`src/rtl/ad7606_seq_ctrl.sv`:
```
// AD7606 parallel-interface sequencer: CONVST, BUSY handshake, N_CH reads, valid/ready out.
// Optional busy-wait timeout enabled with `define ADC_TIMEOUT_EN.
module ad7606_seq_ctrl #(
  parameter int DATA_W       = 16,
  parameter int N_CH         = 8,
  parameter int CONV_LOW     = 4,
  parameter int RD_LOW       = 3,
  parameter int RD_HIGH      = 2,
  parameter int BUSY_TIMEOUT = 1024,
  localparam int CH_W = (N_CH > 1) ? $clog2(N_CH) : 1
) (
  input  logic              clk,
  input  logic              rst_n,
  input  logic              start,
  input  logic              cont,
  input  logic              adc_busy,
  input  logic [DATA_W-1:0] adc_data,
  output logic              convst_n,
  output logic              cs_n,
  output logic              rd_n,
  output logic [DATA_W-1:0] out_data,
  output logic [CH_W-1:0]   out_ch,
  output logic              out_valid,
  input  logic              out_ready,
  output logic              frame_done,
  output logic              busy,
  output logic              timeout_err
);

  localparam int T_A   = (CONV_LOW > RD_LOW) ? CONV_LOW : RD_LOW;
  localparam int T_MAX = (T_A > RD_HIGH) ? T_A : RD_HIGH;
  localparam int CNT_W = $clog2(T_MAX + 1);

  typedef enum logic [2:0] {
    IDLE,
    CONV,
    WAIT_BH,
    WAIT_BL,
    RD_L,
    OUT,
    RD_H,
    DONE
  } state_t;

  state_t state;
  state_t state_nx;

  logic [CNT_W-1:0] cnt;
  logic [CH_W-1:0]  ch;
  logic             busy_meta;
  logic             busy_s;
  logic             conv_last;
  logic             rdl_last;
  logic             rdh_last;
  logic             last_ch;
  logic             tmo_abort;

  assign conv_last = (cnt == CNT_W'(CONV_LOW - 1));
  assign rdl_last  = (cnt == CNT_W'(RD_LOW - 1));
  assign rdh_last  = (cnt == CNT_W'(RD_HIGH - 1));
  assign last_ch   = (ch == CH_W'(N_CH - 1));

  // BUSY comes straight off the ADC pin
  always_ff @(posedge clk or negedge rst_n) begin
    if (!rst_n) begin
      busy_meta <= 1'b0;
      busy_s    <= 1'b0;
    end else begin
      busy_meta <= adc_busy;
      busy_s    <= busy_meta;
    end
  end

  always_ff @(posedge clk or negedge rst_n) begin
    if (!rst_n) state <= IDLE;
    else        state <= state_nx;
  end

  always_comb begin
    state_nx = state;
    unique case (state)
      IDLE:    if (start) state_nx = CONV;
      CONV:    if (conv_last) state_nx = WAIT_BH;
      WAIT_BH: begin
        if (busy_s)         state_nx = WAIT_BL;
        else if (tmo_abort) state_nx = IDLE;
      end
      WAIT_BL: begin
        if (!busy_s)        state_nx = RD_L;
        else if (tmo_abort) state_nx = IDLE;
      end
      RD_L:    if (rdl_last) state_nx = OUT;
      OUT: begin
        if (out_ready) state_nx = last_ch ? DONE : RD_H;
      end
      RD_H:    if (rdh_last) state_nx = RD_L;
      DONE:    state_nx = cont ? CONV : IDLE;
      default: state_nx = IDLE;
    endcase
  end

  always_comb begin
    convst_n   = 1'b1;
    cs_n       = 1'b1;
    rd_n       = 1'b1;
    out_valid  = 1'b0;
    frame_done = 1'b0;
    busy       = (state != IDLE);
    unique case (1'b1)
      (state == CONV): convst_n = 1'b0;
      (state == RD_L): begin
        cs_n = 1'b0;
        rd_n = 1'b0;
      end
      (state == OUT):  out_valid  = 1'b1;
      (state == DONE): frame_done = 1'b1;
      default: ;
    endcase
  end

  // phase timer restarts on every state change
  always_ff @(posedge clk or negedge rst_n) begin
    if (!rst_n) begin
      cnt <= '0;
    end else if (state_nx != state) begin
      cnt <= '0;
    end else if (state == CONV || state == RD_L || state == RD_H) begin
      cnt <= cnt + CNT_W'(1);
    end
  end

  always_ff @(posedge clk or negedge rst_n) begin
    if (!rst_n) begin
      ch <= '0;
    end else if ((state == IDLE && start) || state == DONE) begin
      ch <= '0;
    end else if (state == OUT && out_ready && !last_ch) begin
      ch <= ch + CH_W'(1);
    end
  end

  always_ff @(posedge clk or negedge rst_n) begin
    if (!rst_n) begin
      out_data <= '0;
      out_ch   <= '0;
    end else if (state == RD_L && rdl_last) begin
      out_data <= adc_data;
      out_ch   <= ch;
    end
  end

`ifdef ADC_TIMEOUT_EN
  localparam int TMO_W = $clog2(BUSY_TIMEOUT + 1);

  logic [TMO_W-1:0] tmo;
  logic             tmo_hit;
  logic             in_wait;

  assign in_wait   = (state == WAIT_BH) || (state == WAIT_BL);
  assign tmo_hit   = (tmo == TMO_W'(BUSY_TIMEOUT - 1));
  assign tmo_abort = tmo_hit && in_wait;

  always_ff @(posedge clk or negedge rst_n) begin
    if (!rst_n) begin
      tmo <= '0;
    end else if (state_nx != state) begin
      tmo <= '0;
    end else if (in_wait) begin
      tmo <= tmo + TMO_W'(1);
    end
  end

  always_ff @(posedge clk or negedge rst_n) begin
    if (!rst_n) begin
      timeout_err <= 1'b0;
    end else if (state == IDLE && start) begin
      timeout_err <= 1'b0;
    end else if (in_wait && state_nx == IDLE) begin
      timeout_err <= 1'b1;
    end
  end
`else
  assign tmo_abort   = 1'b0;
  assign timeout_err = 1'b0;
`endif

endmodule

```
`config.mk`:
```
export PLATFORM = ihp-sg13g2
export DESIGN_NAME = ad7606_seq_ctrl
export DESIGN_NICKNAME = d
export VERILOG_FILES = /design/src/rtl/ad7606_seq_ctrl.sv
export SDC_FILE = /design/constraint.sdc
export NUM_CORES = 1
export LEC_CHECK = 0
export ABC_CLOCK_PERIOD_IN_PS = 1900
export BUFFER_PORTS_ARGS = -buffer_cell sg13g2_buf_2
export CORE_ASPECT_RATIO = 1.1
export CORE_MARGIN = 20
export CORE_UTILIZATION = 40
export CTS_CLUSTER_DIAMETER = 40
export CTS_CLUSTER_SIZE = 6
export DETAILED_ROUTE_END_ITERATION = 6
export GPL_TIMING_DRIVEN = 0
export PLACE_DENSITY = 0.73
export SLEW_MARGIN = 20
export SYNTH_ARGS = -nofsm -noshare
export SYNTH_HDL_FRONTEND = slang
export SYNTH_SLANG_ARGS = --single-unit
```
`constraint.sdc`:
```
create_clock -name clk -period 1.9 [get_ports clk]
set_input_delay 0.095 -clock clk [delete_from_list [all_inputs] [get_ports clk]]
set_output_delay 0.095 -clock clk [all_outputs]
set_load 0.02 [all_outputs]
```
After elaboration in Yosys (flattened, before gate mapping)
Cells that the tools add are included.
{ "word_totals": {"regBits": 30} }
{ "classes": {"addsub": 2, "mux": 18, "n_eq_ne": 12, "n_reduce_logical": 12} }
{ "op_table": {"columns": ["cell", "n"], "rows": [
  ["3-bit two-way mux", 11],
  ["3-bit case mux with 8 select lines", 1],
  ["3-bit == test, second input constant", 5],
  ["3-bit by 2-bit == test with 1-bit output, second input constant", 4],
  ["3-bit by 1-bit adder with 3-bit output, second input constant", 2],
  ["3-bit by 1-bit == test with 1-bit output, second input constant", 2],
  ["1-bit two-way mux", 6],
  ["1-bit logical AND", 4],
  ["2-bit nonzero test", 2],
  ["3-bit logical NOT", 1],
  ["1-bit logical OR", 3],
  ["3-bit != test", 1],
  ["3-bit nonzero test", 1],
  ["1-bit logical NOT", 1]
]} }

Depth between registers and ports, before layout
Gate-level depths: netlist (run 1).
{ "depth": {"depth_word": 6, "mapped_depth": 6} }

Worst setup path before layout (run 1)
Ideal clock, no wire load.
{ "synth_path": {"kind": "reg2reg", "startpoint": "reg state[0]", "endpoint": "reg cnt[2]", "setup_ns": 0.133, "period_less_slack_ns": 0.971, "path_stages_with_launch": 5, "arrival_ns": 0.838, "path_slack_ns": 0.929, "cell_sequence": "dfrbpq_1 nor2b_1 nand2b_1 a221oi_1 a221oi_1"} }
{ "synth_via": {"elab_chain_len": 4, "word_cells_on_any_way": 21, "cone_classes": "8 x eq/ne; 9 x mux; 4 x reduce/logical"} }
{ "synth_lines": {"columns": ["item", "line", "source"], "rows": [
  ["start: declaration", "45", "state_t state;"],
  ["start signal: assignment", "76", "else state <= state_nx;"],
  ["3-bit == test, or another cell as far along", "81", "unique case (state)"],
  ["3-bit case mux with 8 select lines / 1-bit logical OR (equally long branches)", "81, 127", null],
  ["3-bit != test / 1-bit logical OR (equally long branches)", "125, 127", null],
  ["3-bit two-way mux / 2-bit nonzero test (equally long branches)", null, null],
  ["end signal: assignment", "128", "cnt <= cnt + CNT_W'(1);"],
  ["end: declaration", "48", "logic [CNT_W-1:0] cnt;"]
]} }
Several ways; a longest one is shown, not always the timed one.
A chain may end at the register's enable or synchronous reset.

Worst setup path after layout (run 1)
{ "layout_path": {"startpoint": "reg state[2]", "endpoint": "reg cnt[0]"} }
Same word-level chain as after synthesis.

==> impl_metrics.toml, run 1 <==
[outcome]
status = "complete, no violations"

[cells_and_area]
antenna_cells = 0
final_core_util = 0.525
final_cell_mix = "sg13g2_buf_2 (47), sg13g2_dfrbpq_1 (30), sg13g2_mux2_1 (17)"
stdcell_count = 184
mostFrequentLayoutCell = "sg13g2_buf_2"
flow.area_growth_from_synthesis_pct = 25.8
nets = 206
share_of_cells_above_drive_strength_1 = 0.332

[global_route]
global_route_wire_length_before_repair_mm = 7.71
grt_util_all_layers = 0.0512
antenna_violations_before_repair = 0
pin_count_of_the_biggest_net_entering_global_routing = 9
vias_in_the_first_global_route = 1139
overflow = 0

[die]
floorplan.die_area_sq_mm = 0.0141
die_w_um = 115
core_sq_mm = 0.00594
die_height_um = 123
boundaryPins = 48
nWellTaps = 0
floorplan.rows = 21
initial_core_util = 0.417

[clock_network]
clkSinkCount = 30
worst_skew_pair_later_pin_latency_ns = 0.21
post_cts_resized = 0
cts-root-buf = "sg13g2_buf_4"
clk_pin_slew_worst_paths_ns = 0.04
cts_tree = "done"
clock_path_buffers = 2
cts_post_setup_buffers_inserted = 0
cts_inserted_buffers = 9
post_cts_hold_buffer_count = 1
htreeDepth = 3

[detailed_routing]
routed-via-count = 1068
drt_wl_total_mm = 4.96
post_drt_wl_per_cell_um = 27.0
drcViolationCount = 0
detail_route.iter0.violations = 42
ant_nets = 0
detail_route.vias_per_cell = 5.80
drt_pass1_iterations = 4
wirelength_metal2_mm = 3.15
routed-wl-metal3_mm = 1.73
detailroute.wirelength.metal4_um = 64

[sta]
final_hold_viol_count = 0
setup_repair_after_global_routing_missed_its_margin = "false"
layout_setup_ws_ns = 0.567
timing.final.crit_period_ns = 1.33
final.setup.tns_ns = 0
pins_over_their_fanout_limit = 0
clock-skew-final_ns = 0.00430
slew_headroom = 0.912
hold_slack_ns = 0.0709
min_period_over_period = 0.701
worst_pin_slew_ns = 0.222
final-max-slew-violation-count = 0
final-setup-viol-count = 0
maximum_clock_frequency_mhz = 750

[yosys]
ys_warn_count = 1
synth.lib_cells_used.distinct = 28
synth_area_leader_cell = "sg13g2_dfrbpq_1"
syn_avg_cell_area_sq_um = 21.2
syn_area_sq_mm = 0.00248
yosysTopAreaCellShare = 0.593
seq_area_frac_synth = 0.593
synth-seq-cells = 30
synth_fp_nets = 139
post_synth_inst_count = 117
post_synth_main_area_contributors = "sg13g2_dfrbpq_1 (59%), sg13g2_mux2_1 (12%), sg13g2_a21o_1 (2.6%)"

[critical_path]
worst-setup-path-type = "register to register"
crit-reg2reg-capture = "cnt[0]"
crit_arrival_ns = 1.40
critical_path_required_ns = 1.97
timing.critical_path.from = "state[2]"
reg2reg_setup_slack_ns = 0.57
crit_path_start_kind = "register"
endpoint_kind = "register"
worst-path-max-fanout = 8
worst_r2r_path_cells = 7
cp-endpoint = "cnt[0]"
r2r_start = "state[2]"

[placed_design]
port_buffers = 46
place_congestion = 0.477
place.detailed.instances = 172
placed_wire_length_estimate_mm = 4.04
pre_cts_ws_ns = 0.587

[power_and_ir_drop]
irDropWorstVdd_mv = 4.36
power_leakage_nw = 197
power_density_mw_per_mm2 = 774

[run]
drv.max_cap_violation_count = 0

[min_path]
hold_path_class = "primary input to register"
through the flow:
stage	power, mW	cell area, sq um
6_report	2.41	3120
5_1_grt	2.54	3120
4_1_cts	2.43	3120
3_5_place_dp	2.11	2960
3_3_place_gp	2.06	2900
2_1_floorplan	1.79	2480
state kept, by name, indices dropped and copies added, names as in the netlist:
| signal | count |
|---|---|
| cnt | 3 |
| busy_s | 1 |
| out_ch | 3 |
| ch | 3 |
| out_data | 16 |
| state | 3 |
| busy_meta | 1 |
worst max-delay path: stages, from the launching register on:
cell and delay [ns]:
sg13g2_dfrbpq_1 0.19, sg13g2_buf_8 0.07, sg13g2_buf_1 0.13, sg13g2_buf_2 0.12, sg13g2_buf_1 0.15, sg13g2_nand3b_1 0.11, sg13g2_nand4_1 0.20, sg13g2_a221oi_1 0.21
synth_stat cells (all sizes together):
master and n:
dfrbpq 30, mux2 17, buf 7, inv 6, nor2 6, a21o 5
nand2 5, nand3b 5, o21ai 5, a221oi 4, nand2b 4, nor2b 4
a21oi 3, nand3 3, nand4 3, nor3 2, a22oi 1, and2 1
and3 1, and4 1, nor4 1, or3 1, tielo 1, xnor2 1
worst min-delay path by stage:
stage / end / cells past startpoint / start
floorplan: busy_meta / 0 / adc_busy
global placement: busy_s / 0 / busy_meta
detailed placement: busy_meta / 1 / adc_busy
CTS: out_data[4] / 2 / adc_data[4]
global route: out_data[3] / 2 / adc_data[3]
finish: out_data[4] / 2 / adc_data[4]
final cells by class:
class                   instances  area [sq um]
clock inverters                 2          10.9
tie cells                       1          7.26
plain buffers                   7          83.5
fillers                       330          2830
inverters                       6          32.7
multi-input cells              73           885
clock buffers                   9           131
repair buffers                 56           499
flip-flops and latches         30          1470
cell families (layout without fill, tap and decap cells):
family / count (synthesis) / in the layout / synth area share
multiplexers: 17 / 17 / 0.124
flip-flops: 30 / 30 / 0.593
AO/OA/AOI/OAI: 18 / 18 / 0.0827
XOR/XNOR: 1 / 1 / 0.00586
other: 1 / 1 / 0.00293
AND/OR/NAND/NOR: 37 / 37 / 0.144
buffers and inverters: 13 / 80 / 0.0469
report_power, final:
part | internal [mW] | switching [mW]
logic | 0.366 | 0.417
registers | 1.21 | 0.100
clock network | 0.176 | 0.144
layer usage:
layer | GRT usage | vias up | part of all wire
Metal5 | 0 | - | 0.0030
Metal2 | 0.148 | 486 | 0.63
Metal4 | 0 | 2 | 0.013
Metal3 | 0.0643 | 10 | 0.35
Metal1 | - | 570 | -
No activity file was read; power rests on OpenSTA's default activity.
==> run 2, diff against run 1 <==
--- a/config.mk
+++ b/config.mk
@@ -5,7 +5,8 @@
 export SDC_FILE = /design/constraint.sdc
 export NUM_CORES = 1
 export LEC_CHECK = 0
-export ABC_CLOCK_PERIOD_IN_PS = 1900
+export ABC_AREA = 1
+export ABC_CLOCK_PERIOD_IN_PS = 1140
 export BUFFER_PORTS_ARGS = -buffer_cell sg13g2_buf_2
 export CORE_ASPECT_RATIO = 1.1
 export CORE_MARGIN = 20
@@ -14,7 +15,7 @@
 export CTS_CLUSTER_SIZE = 6
 export DETAILED_ROUTE_END_ITERATION = 6
 export GPL_TIMING_DRIVEN = 0
-export PLACE_DENSITY = 0.73
+export PLACE_DENSITY = 0.75
 export SLEW_MARGIN = 20
 export SYNTH_ARGS = -nofsm -noshare
 export SYNTH_HDL_FRONTEND = slang
==> constraint.sdc (replaced) <==
create_clock -name clk -period 1.14 [get_ports clk]
set_input_delay 0.057 -clock clk [delete_from_list [all_inputs] [get_ports clk]]
set_output_delay 0.057 -clock clk [all_outputs]
set_load 0.02 [all_outputs]
==> run 2 against run 1 <==
Compared with the run above:
- combinational power grew 71%
- largest power group unchanged
- sequential power rose by 69%
- critical path depth is 1 lower
- routed wire length fell by 3.6%
- die area increased by 1.5%
- non-clock buffer count fell by 2
- cell area grew 2.5%
- clock power increased by 69%
- clock skew hardly changed
==> impl_metrics.toml, run 2 <==
[min_path]
holdPathStages = 2
worstHoldEndpoint = "out_data[12]"
hold_start = "adc_data[12]"
hold_path_class = "primary input to register"

[yosys]
synth.lib_cells_used.distinct = 28
ys.flop_type = "sg13g2_dfrbpq_1"
post_synth_main_area_contributors = "sg13g2_dfrbpq_1 (58%), sg13g2_mux2_1 (11%), sg13g2_nand2_1 (2.6%)"
syn_avg_cell_area_sq_um = 20.6
synth-seq-cells = 30
synth_common_cells = "sg13g2_dfrbpq_1 (30), sg13g2_mux2_1 (16), sg13g2_inv_1 (9), sg13g2_nand2_1 (9), sg13g2_nor2_1 (8)"
post_synth_inst_count = 123
synth_area_leader_cell = "sg13g2_dfrbpq_1"
ys_warn_count = 1
seq_area_frac_synth = 0.580
synth_fp_nets = 145
post-synth-top-count-cell = "sg13g2_dfrbpq_1"
yosysTopAreaCellShare = 0.580
syn_area_sq_mm = 0.00253

[detailed_routing]
detail_route.iter0.violations = 53
routed-via-count = 1043
wirelength_metal2_mm = 2.67
routed-wl-metal3_mm = 2.06
ant_nets = 0
drcViolationCount = 0
drt_pass1_iterations = 4
detail_route.vias_per_cell = 5.49
post_drt_wl_per_cell_um = 25.2
detailroute.wirelength.metal4_um = 52
drt_wl_total_mm = 4.78

[clock_network]
cts-root-buf = "sg13g2_buf_4"
cts_inserted_buffers = 9
cts_tree = "done"
htreeDepth = 3
clk_pin_slew_worst_paths_ns = 0.04
worst_skew_pair_later_pin_latency_ns = 0.21
clock_path_buffers = 2
clkSinkCount = 30

[sta]
worst_pin_slew_ns = 0.238
timing.final.crit_period_ns = 1.06
slew_headroom = 0.905
pins_over_their_fanout_limit = 0
setup_repair_after_global_routing_missed_its_margin = "false"
final-setup-viol-count = 0
final_hold_viol_count = 0
maximum_clock_frequency_mhz = 940
clock-skew-final_ns = 0.00403
final-max-slew-violation-count = 0
final.setup.tns_ns = 0
min_period_over_period = 0.933

[cells_and_area]
antenna_cells = 0
registers.top_by_ff_count = "out_data"
flow.area_growth_from_synthesis_pct = 26.1
mostFrequentLayoutCell = "sg13g2_buf_2"
final_cell_mix = "sg13g2_buf_2 (48), sg13g2_dfrbpq_1 (28), sg13g2_mux2_1 (16)"
stdcell_count = 190
largest_register_ffs = 16
share_of_cells_above_drive_strength_1 = 0.421
nets = 212
layout.filler_cells = 345
final_core_util = 0.534

[die]
floorplan.die_area_sq_mm = 0.0143
die_w_um = 116
nWellTaps = 0
initial_core_util = 0.424
core_sq_mm = 0.00598
floorplan.rows = 21
boundaryPins = 48
die_height_um = 123

[global_route]
grt_util_all_layers = 0.0478
pin_count_of_the_biggest_net_entering_global_routing = 9
vias_in_the_first_global_route = 1131
global_route_wire_length_before_repair_mm = 7.39
overflow = 0
antenna_violations_before_repair = 0

[critical_path]
crit-reg2reg-capture = "out_data[8]"
critical_path_required_ns = 1.23
worst_r2r_path_cells = 6
worst-path-max-fanout = 8
worst-setup-path-type = "register to register"
reg2reg_setup_slack_ns = 0.08
endpoint_kind = "register"
r2r_start = "cnt[1]"
crit_path_start_kind = "register"
crit_arrival_ns = 1.15

[placed_design]
port_buffers = 46
place_congestion = 0.545
placed_wire_length_estimate_mm = 3.87
place.detailed.instances = 177

[power_and_ir_drop]
power_density_mw_per_mm2 = 1280
irDropWorstVdd_mv = 14.3
power_leakage_nw = 193

[run]
drv.max_cap_violation_count = 0

[outcome]
status = "complete, no violations"
run 2: cell types whose count changed after synthesis, moves of 3 or more:
| cell | change |
|---|---|
| sg13g2_nor2_2 | +3 |
| sg13g2_a221oi_1 | -4 |
| sg13g2_inv_1 | +3 |
| sg13g2_nor3_2 | +4 |
| sg13g2_nand2b_1 | -4 |
| sg13g2_a21o_1 | -5 |
| sg13g2_nand3b_1 | -4 |
| sg13g2_nor2_1 | +3 |
| sg13g2_nand2_1 | +4 |
| sg13g2_nor3_1 | +4 |
run 2: worst max-delay path by stage:
stage          cells past startpoint  slack, ns     start           to
2_1_floorplan                      7       0.19  state[2]       cnt[0]
3_3_place_gp                       6       0.22    cnt[0]       cnt[2]
3_5_place_dp                       6      -0.04  state[2]  out_data[8]
4_1_cts                           10      0.003  state[1]       cnt[2]
5_1_grt                           10      0.009  state[1]       cnt[0]
6_report                           6       0.08    cnt[1]  out_data[8]
run 2: power by group:
| group | internal [mW] | switching, mW |
|---|---|---|
| Sequential | 2.02 | 0.192 |
| Combinational | 0.634 | 0.706 |
| Clock | 0.293 | 0.247 |
run 2: cells by family (layout without fill, tap and decap cells):
family	after synthesis	after routing	synth area share
AOI/OAI and AO/OA	9	9	0.0344
xor gates and xnor gates	2	2	0.0115
buffers and inverters	17	84	0.0716
DFF	30	30	0.580
muxes	17	17	0.122
other	1	1	0.00286
and+or+nand+nor	47	47	0.178
run 2: layer usage:
metal / GRT usage / part of all wire / up-vias
Metal4: 0 / 0.011 / 0
Metal5: 0 / 0 / -
Metal3: 0.0773 / 0.43 / 12
Metal1: - / - / 563
Metal2: 0.119 / 0.56 / 468
run 2: cell type report:
class,instances,area (sq um),area share
flip-flops and latches,30,1470,0.461
multi-input cells,75,884,0.276
repair buffers,56,510,0.159
clock buffers,9,131,0.0409
plain buffers,5,107,0.0335
inverters,12,74.4,0.0233
clock inverters,2,10.9,0.00341
tie cells,1,7.26,0.00227
run 2: stage by stage:
| stage | cell area (sq um) | setup WS, ns | hold slack [ns] | total power [mW] |
|---|---|---|---|---|
| 2_1_floorplan | 2530 | 0.194 | 0.0892 | 3.06 |
| 3_3_place_gp | 2950 | 0.215 | 0.150 | 3.50 |
| 3_5_place_dp | 3010 | -0.0421 | 0.149 | 3.56 |
| 4_1_cts | 3180 | 0.00320 | 0.0312 | 4.11 |
| 5_1_grt | 3200 | 0.00904 | 0.0214 | 4.30 |
| 6_report | 3200 | 0.0767 | 0.0387 | 4.09 |
run 2: repair_timing:
action | CTS | global route
setup buffers | 1 | 0
pin swaps | 0 | 1
hold buffers | 1 | 0
gates resized for setup | 1 | 6
endpoints found under the hold margin | 1 | 0
setup endpoints to repair | 12 | 13
run 2: worst max-delay path: stages (launching register included):
cell,delay [ns]
sg13g2_dfrbpq_1,0.22
sg13g2_inv_1,0.08
sg13g2_nor3_1,0.12
sg13g2_nand2_2,0.13
sg13g2_buf_8,0.11
sg13g2_buf_2,0.13
sg13g2_mux2_1,0.16
==> run 3, diff against run 2 <==
--- a/config.mk
+++ b/config.mk
@@ -5,7 +5,7 @@
 export SDC_FILE = /design/constraint.sdc
 export NUM_CORES = 1
 export LEC_CHECK = 0
-export ABC_AREA = 1
+export ABC_AREA = 0
 export ABC_CLOCK_PERIOD_IN_PS = 1140
 export BUFFER_PORTS_ARGS = -buffer_cell sg13g2_buf_2
 export CORE_ASPECT_RATIO = 1.1
==> run 3 against run 2 <==
Compared with the run above:
- clock power decreased by 2%
- routed wire length up 7.3%
- clock-buffer cell count did not move
- critical path depth increased by 1
- total power is 3.6% higher
- combinational power increased by 14%
- sequential power barely moved
- sequential share of layout area down 1.3 points
- register-to-register slack got worse by 0.04 ns
- critical endpoint is now out_data[7]
- global-route usage up 0.34 points
- clock skew is 0.0015 ns lower
==> impl_metrics.toml, run 3 (synthesized netlist as in run 1, its figures left out) <==
[cells_and_area]
registers.top_by_ff_count = "out_data"
stdcell_count = 190
flow.area_growth_from_synthesis_pct = 32.7
antenna_cells = 0
share_of_cells_above_drive_strength_1 = 0.379
largest_register_ffs = 16
mostFrequentLayoutCell = "sg13g2_buf_2"
nets = 212
postLayoutCellArea_sq_mm = 0.00329
final_cell_mix = "sg13g2_buf_2 (51), sg13g2_dfrbpq_1 (28), sg13g2_mux2_1 (17)"

[global_route]
global_route_wire_length_before_repair_mm = 7.80
overflow = 0
pin_count_of_the_biggest_net_entering_global_routing = 9
antenna_violations_before_repair = 0
vias_in_the_first_global_route = 1186
grt_util_all_layers = 0.0513

[power_and_ir_drop]
intPower_mw = 3.10
power_leakage_nw = 188
power_density_mw_per_mm2 = 1290
clock_power_share = 0.124
sequentialPowerShare = 0.516
fraction_of_power_consumed_by_combinational_cells = 0.360
p_switching_mw = 1.14
irDropWorstVdd_mv = 15.5
switching_share = 0.269

[die]
floorplan.rows = 21
core_sq_mm = 0.00594
floorplan.die_area_sq_mm = 0.0141
initial_core_util = 0.417
die_height_um = 123
die_w_um = 115
nWellTaps = 0
boundaryPins = 48

[sta]
timing.final.crit_period_ns = 1.10
worst_pin_slew_ns = 0.217
pins_over_their_fanout_limit = 0
slew_headroom = 0.914
setup_repair_after_global_routing_missed_its_margin = "true"
final_hold_viol_count = 0
final.setup.tns_ns = 0
min_period_over_period = 0.964
maximum_clock_frequency_mhz = 910
clock-skew-final_ns = 0.00256
final-setup-viol-count = 0
final-max-slew-violation-count = 0

[run]
drv.max_cap_violation_count = 0

[critical_path]
worst-path-max-fanout = 8
worst-setup-path-type = "register to register"
endpoint_kind = "register"
crit_path_start_kind = "register"
critical_path_required_ns = 1.23
crit_arrival_ns = 1.19

[detailed_routing]
routed-via-count = 1137
detail_route.iter0.violations = 89
routed-wl-metal3_mm = 1.80
detail_route.vias_per_cell = 5.98
drt_wl_total_mm = 5.13
wirelength_metal2_mm = 3.19
ant_nets = 0
drcViolationCount = 0
post_drt_wl_per_cell_um = 27.0
drt_pass1_iterations = 4
detailroute.wirelength.metal4_um = 144

[clock_network]
clkSinkCount = 30
clock_path_buffers = 2
worst_skew_pair_later_pin_latency_ns = 0.21
htreeDepth = 3
clk_pin_slew_worst_paths_ns = 0.04
cts-root-buf = "sg13g2_buf_4"
cts_tree = "done"
cts_inserted_buffers = 9

[placed_design]
port_buffers = 46
place_congestion = 0.474
place.detailed.instances = 173
post_dp_area_sq_mm = 0.00297
placed_wire_length_estimate_mm = 3.98

[outcome]
status = "complete, no violations"

[min_path]
hold_path_class = "primary input to register"
run 3: cell types whose count changed in the layout (fill, tap and decap cells not counted), sizes merged, moves of 3 or more:
cell | before | now
buf | 69 | 77
nor3 | 10 | 2
inv | 14 | 8
nand2 | 11 | 5
nor2 | 12 | 6
a21o | 0 | 5
a221oi | 0 | 4
nand2b | 0 | 4
nand3b | 1 | 5
a21oi | 6 | 3
run 3: path summary, 6_finish.rpt:
path / depth (start not counted) / slack, ns / end / startpoint
max reg2reg: 7 / 0.04 / out_data[7] / state[0]
min: 2 / 0.04 / out_data[15] / adc_data[15]
min in group asynchronous: 2 / 0.12 / out_data[9] / rst_n
max in group asynchronous: 4 / 0.48 / out_data[11] / rst_n
min reg2reg: 0 / 0.20 / busy_s / busy_meta
max: 7 / 0.04 / out_data[7] / state[0]
run 3: cell type report:
| type | instances | area (sq um) |
|---|---|---|
| repair buffers | 62 | 650 |
| tie cells | 1 | 7.26 |
| fillers | 334 | 2650 |
| plain buffers | 7 | 99.8 |
| clock inverters | 2 | 10.9 |
| inverters | 6 | 32.7 |
| flip-flops and latches | 30 | 1470 |
| multi-input cells | 73 | 885 |
| clock buffers | 9 | 131 |
run 3: power groups by stage:
stage | Sequential, mW | Combinational (mW) | Clock (mW)
CTS | 2.19 | 1.40 | 0.537
global route | 2.22 | 1.65 | 0.582
floorplan | 2.36 | 0.622 | 0
global placement | 2.20 | 1.23 | 0
detailed placement | 2.20 | 1.31 | 0
finish | 2.19 | 1.53 | 0.528
run 3: layer usage:
metal	global-route usage	vias up	part of all wire
Metal1	-	582	-
Metal2	0.141	522	0.62
Metal3	0.0701	33	0.35
Metal4	0	0	0.028
Metal5	0	-	0
run 3: metrics by stage:
stage          hold WS, ns  total power [mW]  utilization  setup slack, ns
2_1_floorplan       0.0892              2.98            -            0.169
3_3_place_gp         0.149              3.43        0.487           0.0385
3_5_place_dp         0.148              3.51        0.499           -0.179
4_1_cts             0.0291              4.12        0.535          0.00906
5_1_grt             0.0151              4.45        0.553          -0.0161
6_report            0.0372              4.24        0.553           0.0413
run 3: timing repair:
item,in CTS,in global routing
endpoints found under the hold margin,1,0
hold buffers,1,0
endpoints found under the setup margin,23,20
gates resized for setup,8,9
setup buffers,3,2
pin swaps,2,8
run 3: worst max-delay path, cell delays in order (launching register included):
cell and delay, ns:
sg13g2_dfrbpq_1 0.20, sg13g2_buf_8 0.09, sg13g2_nor2_2 0.07, sg13g2_nand4_1 0.13, sg13g2_buf_2 0.12, sg13g2_buf_4 0.09
sg13g2_buf_2 0.13, sg13g2_mux2_1 0.16
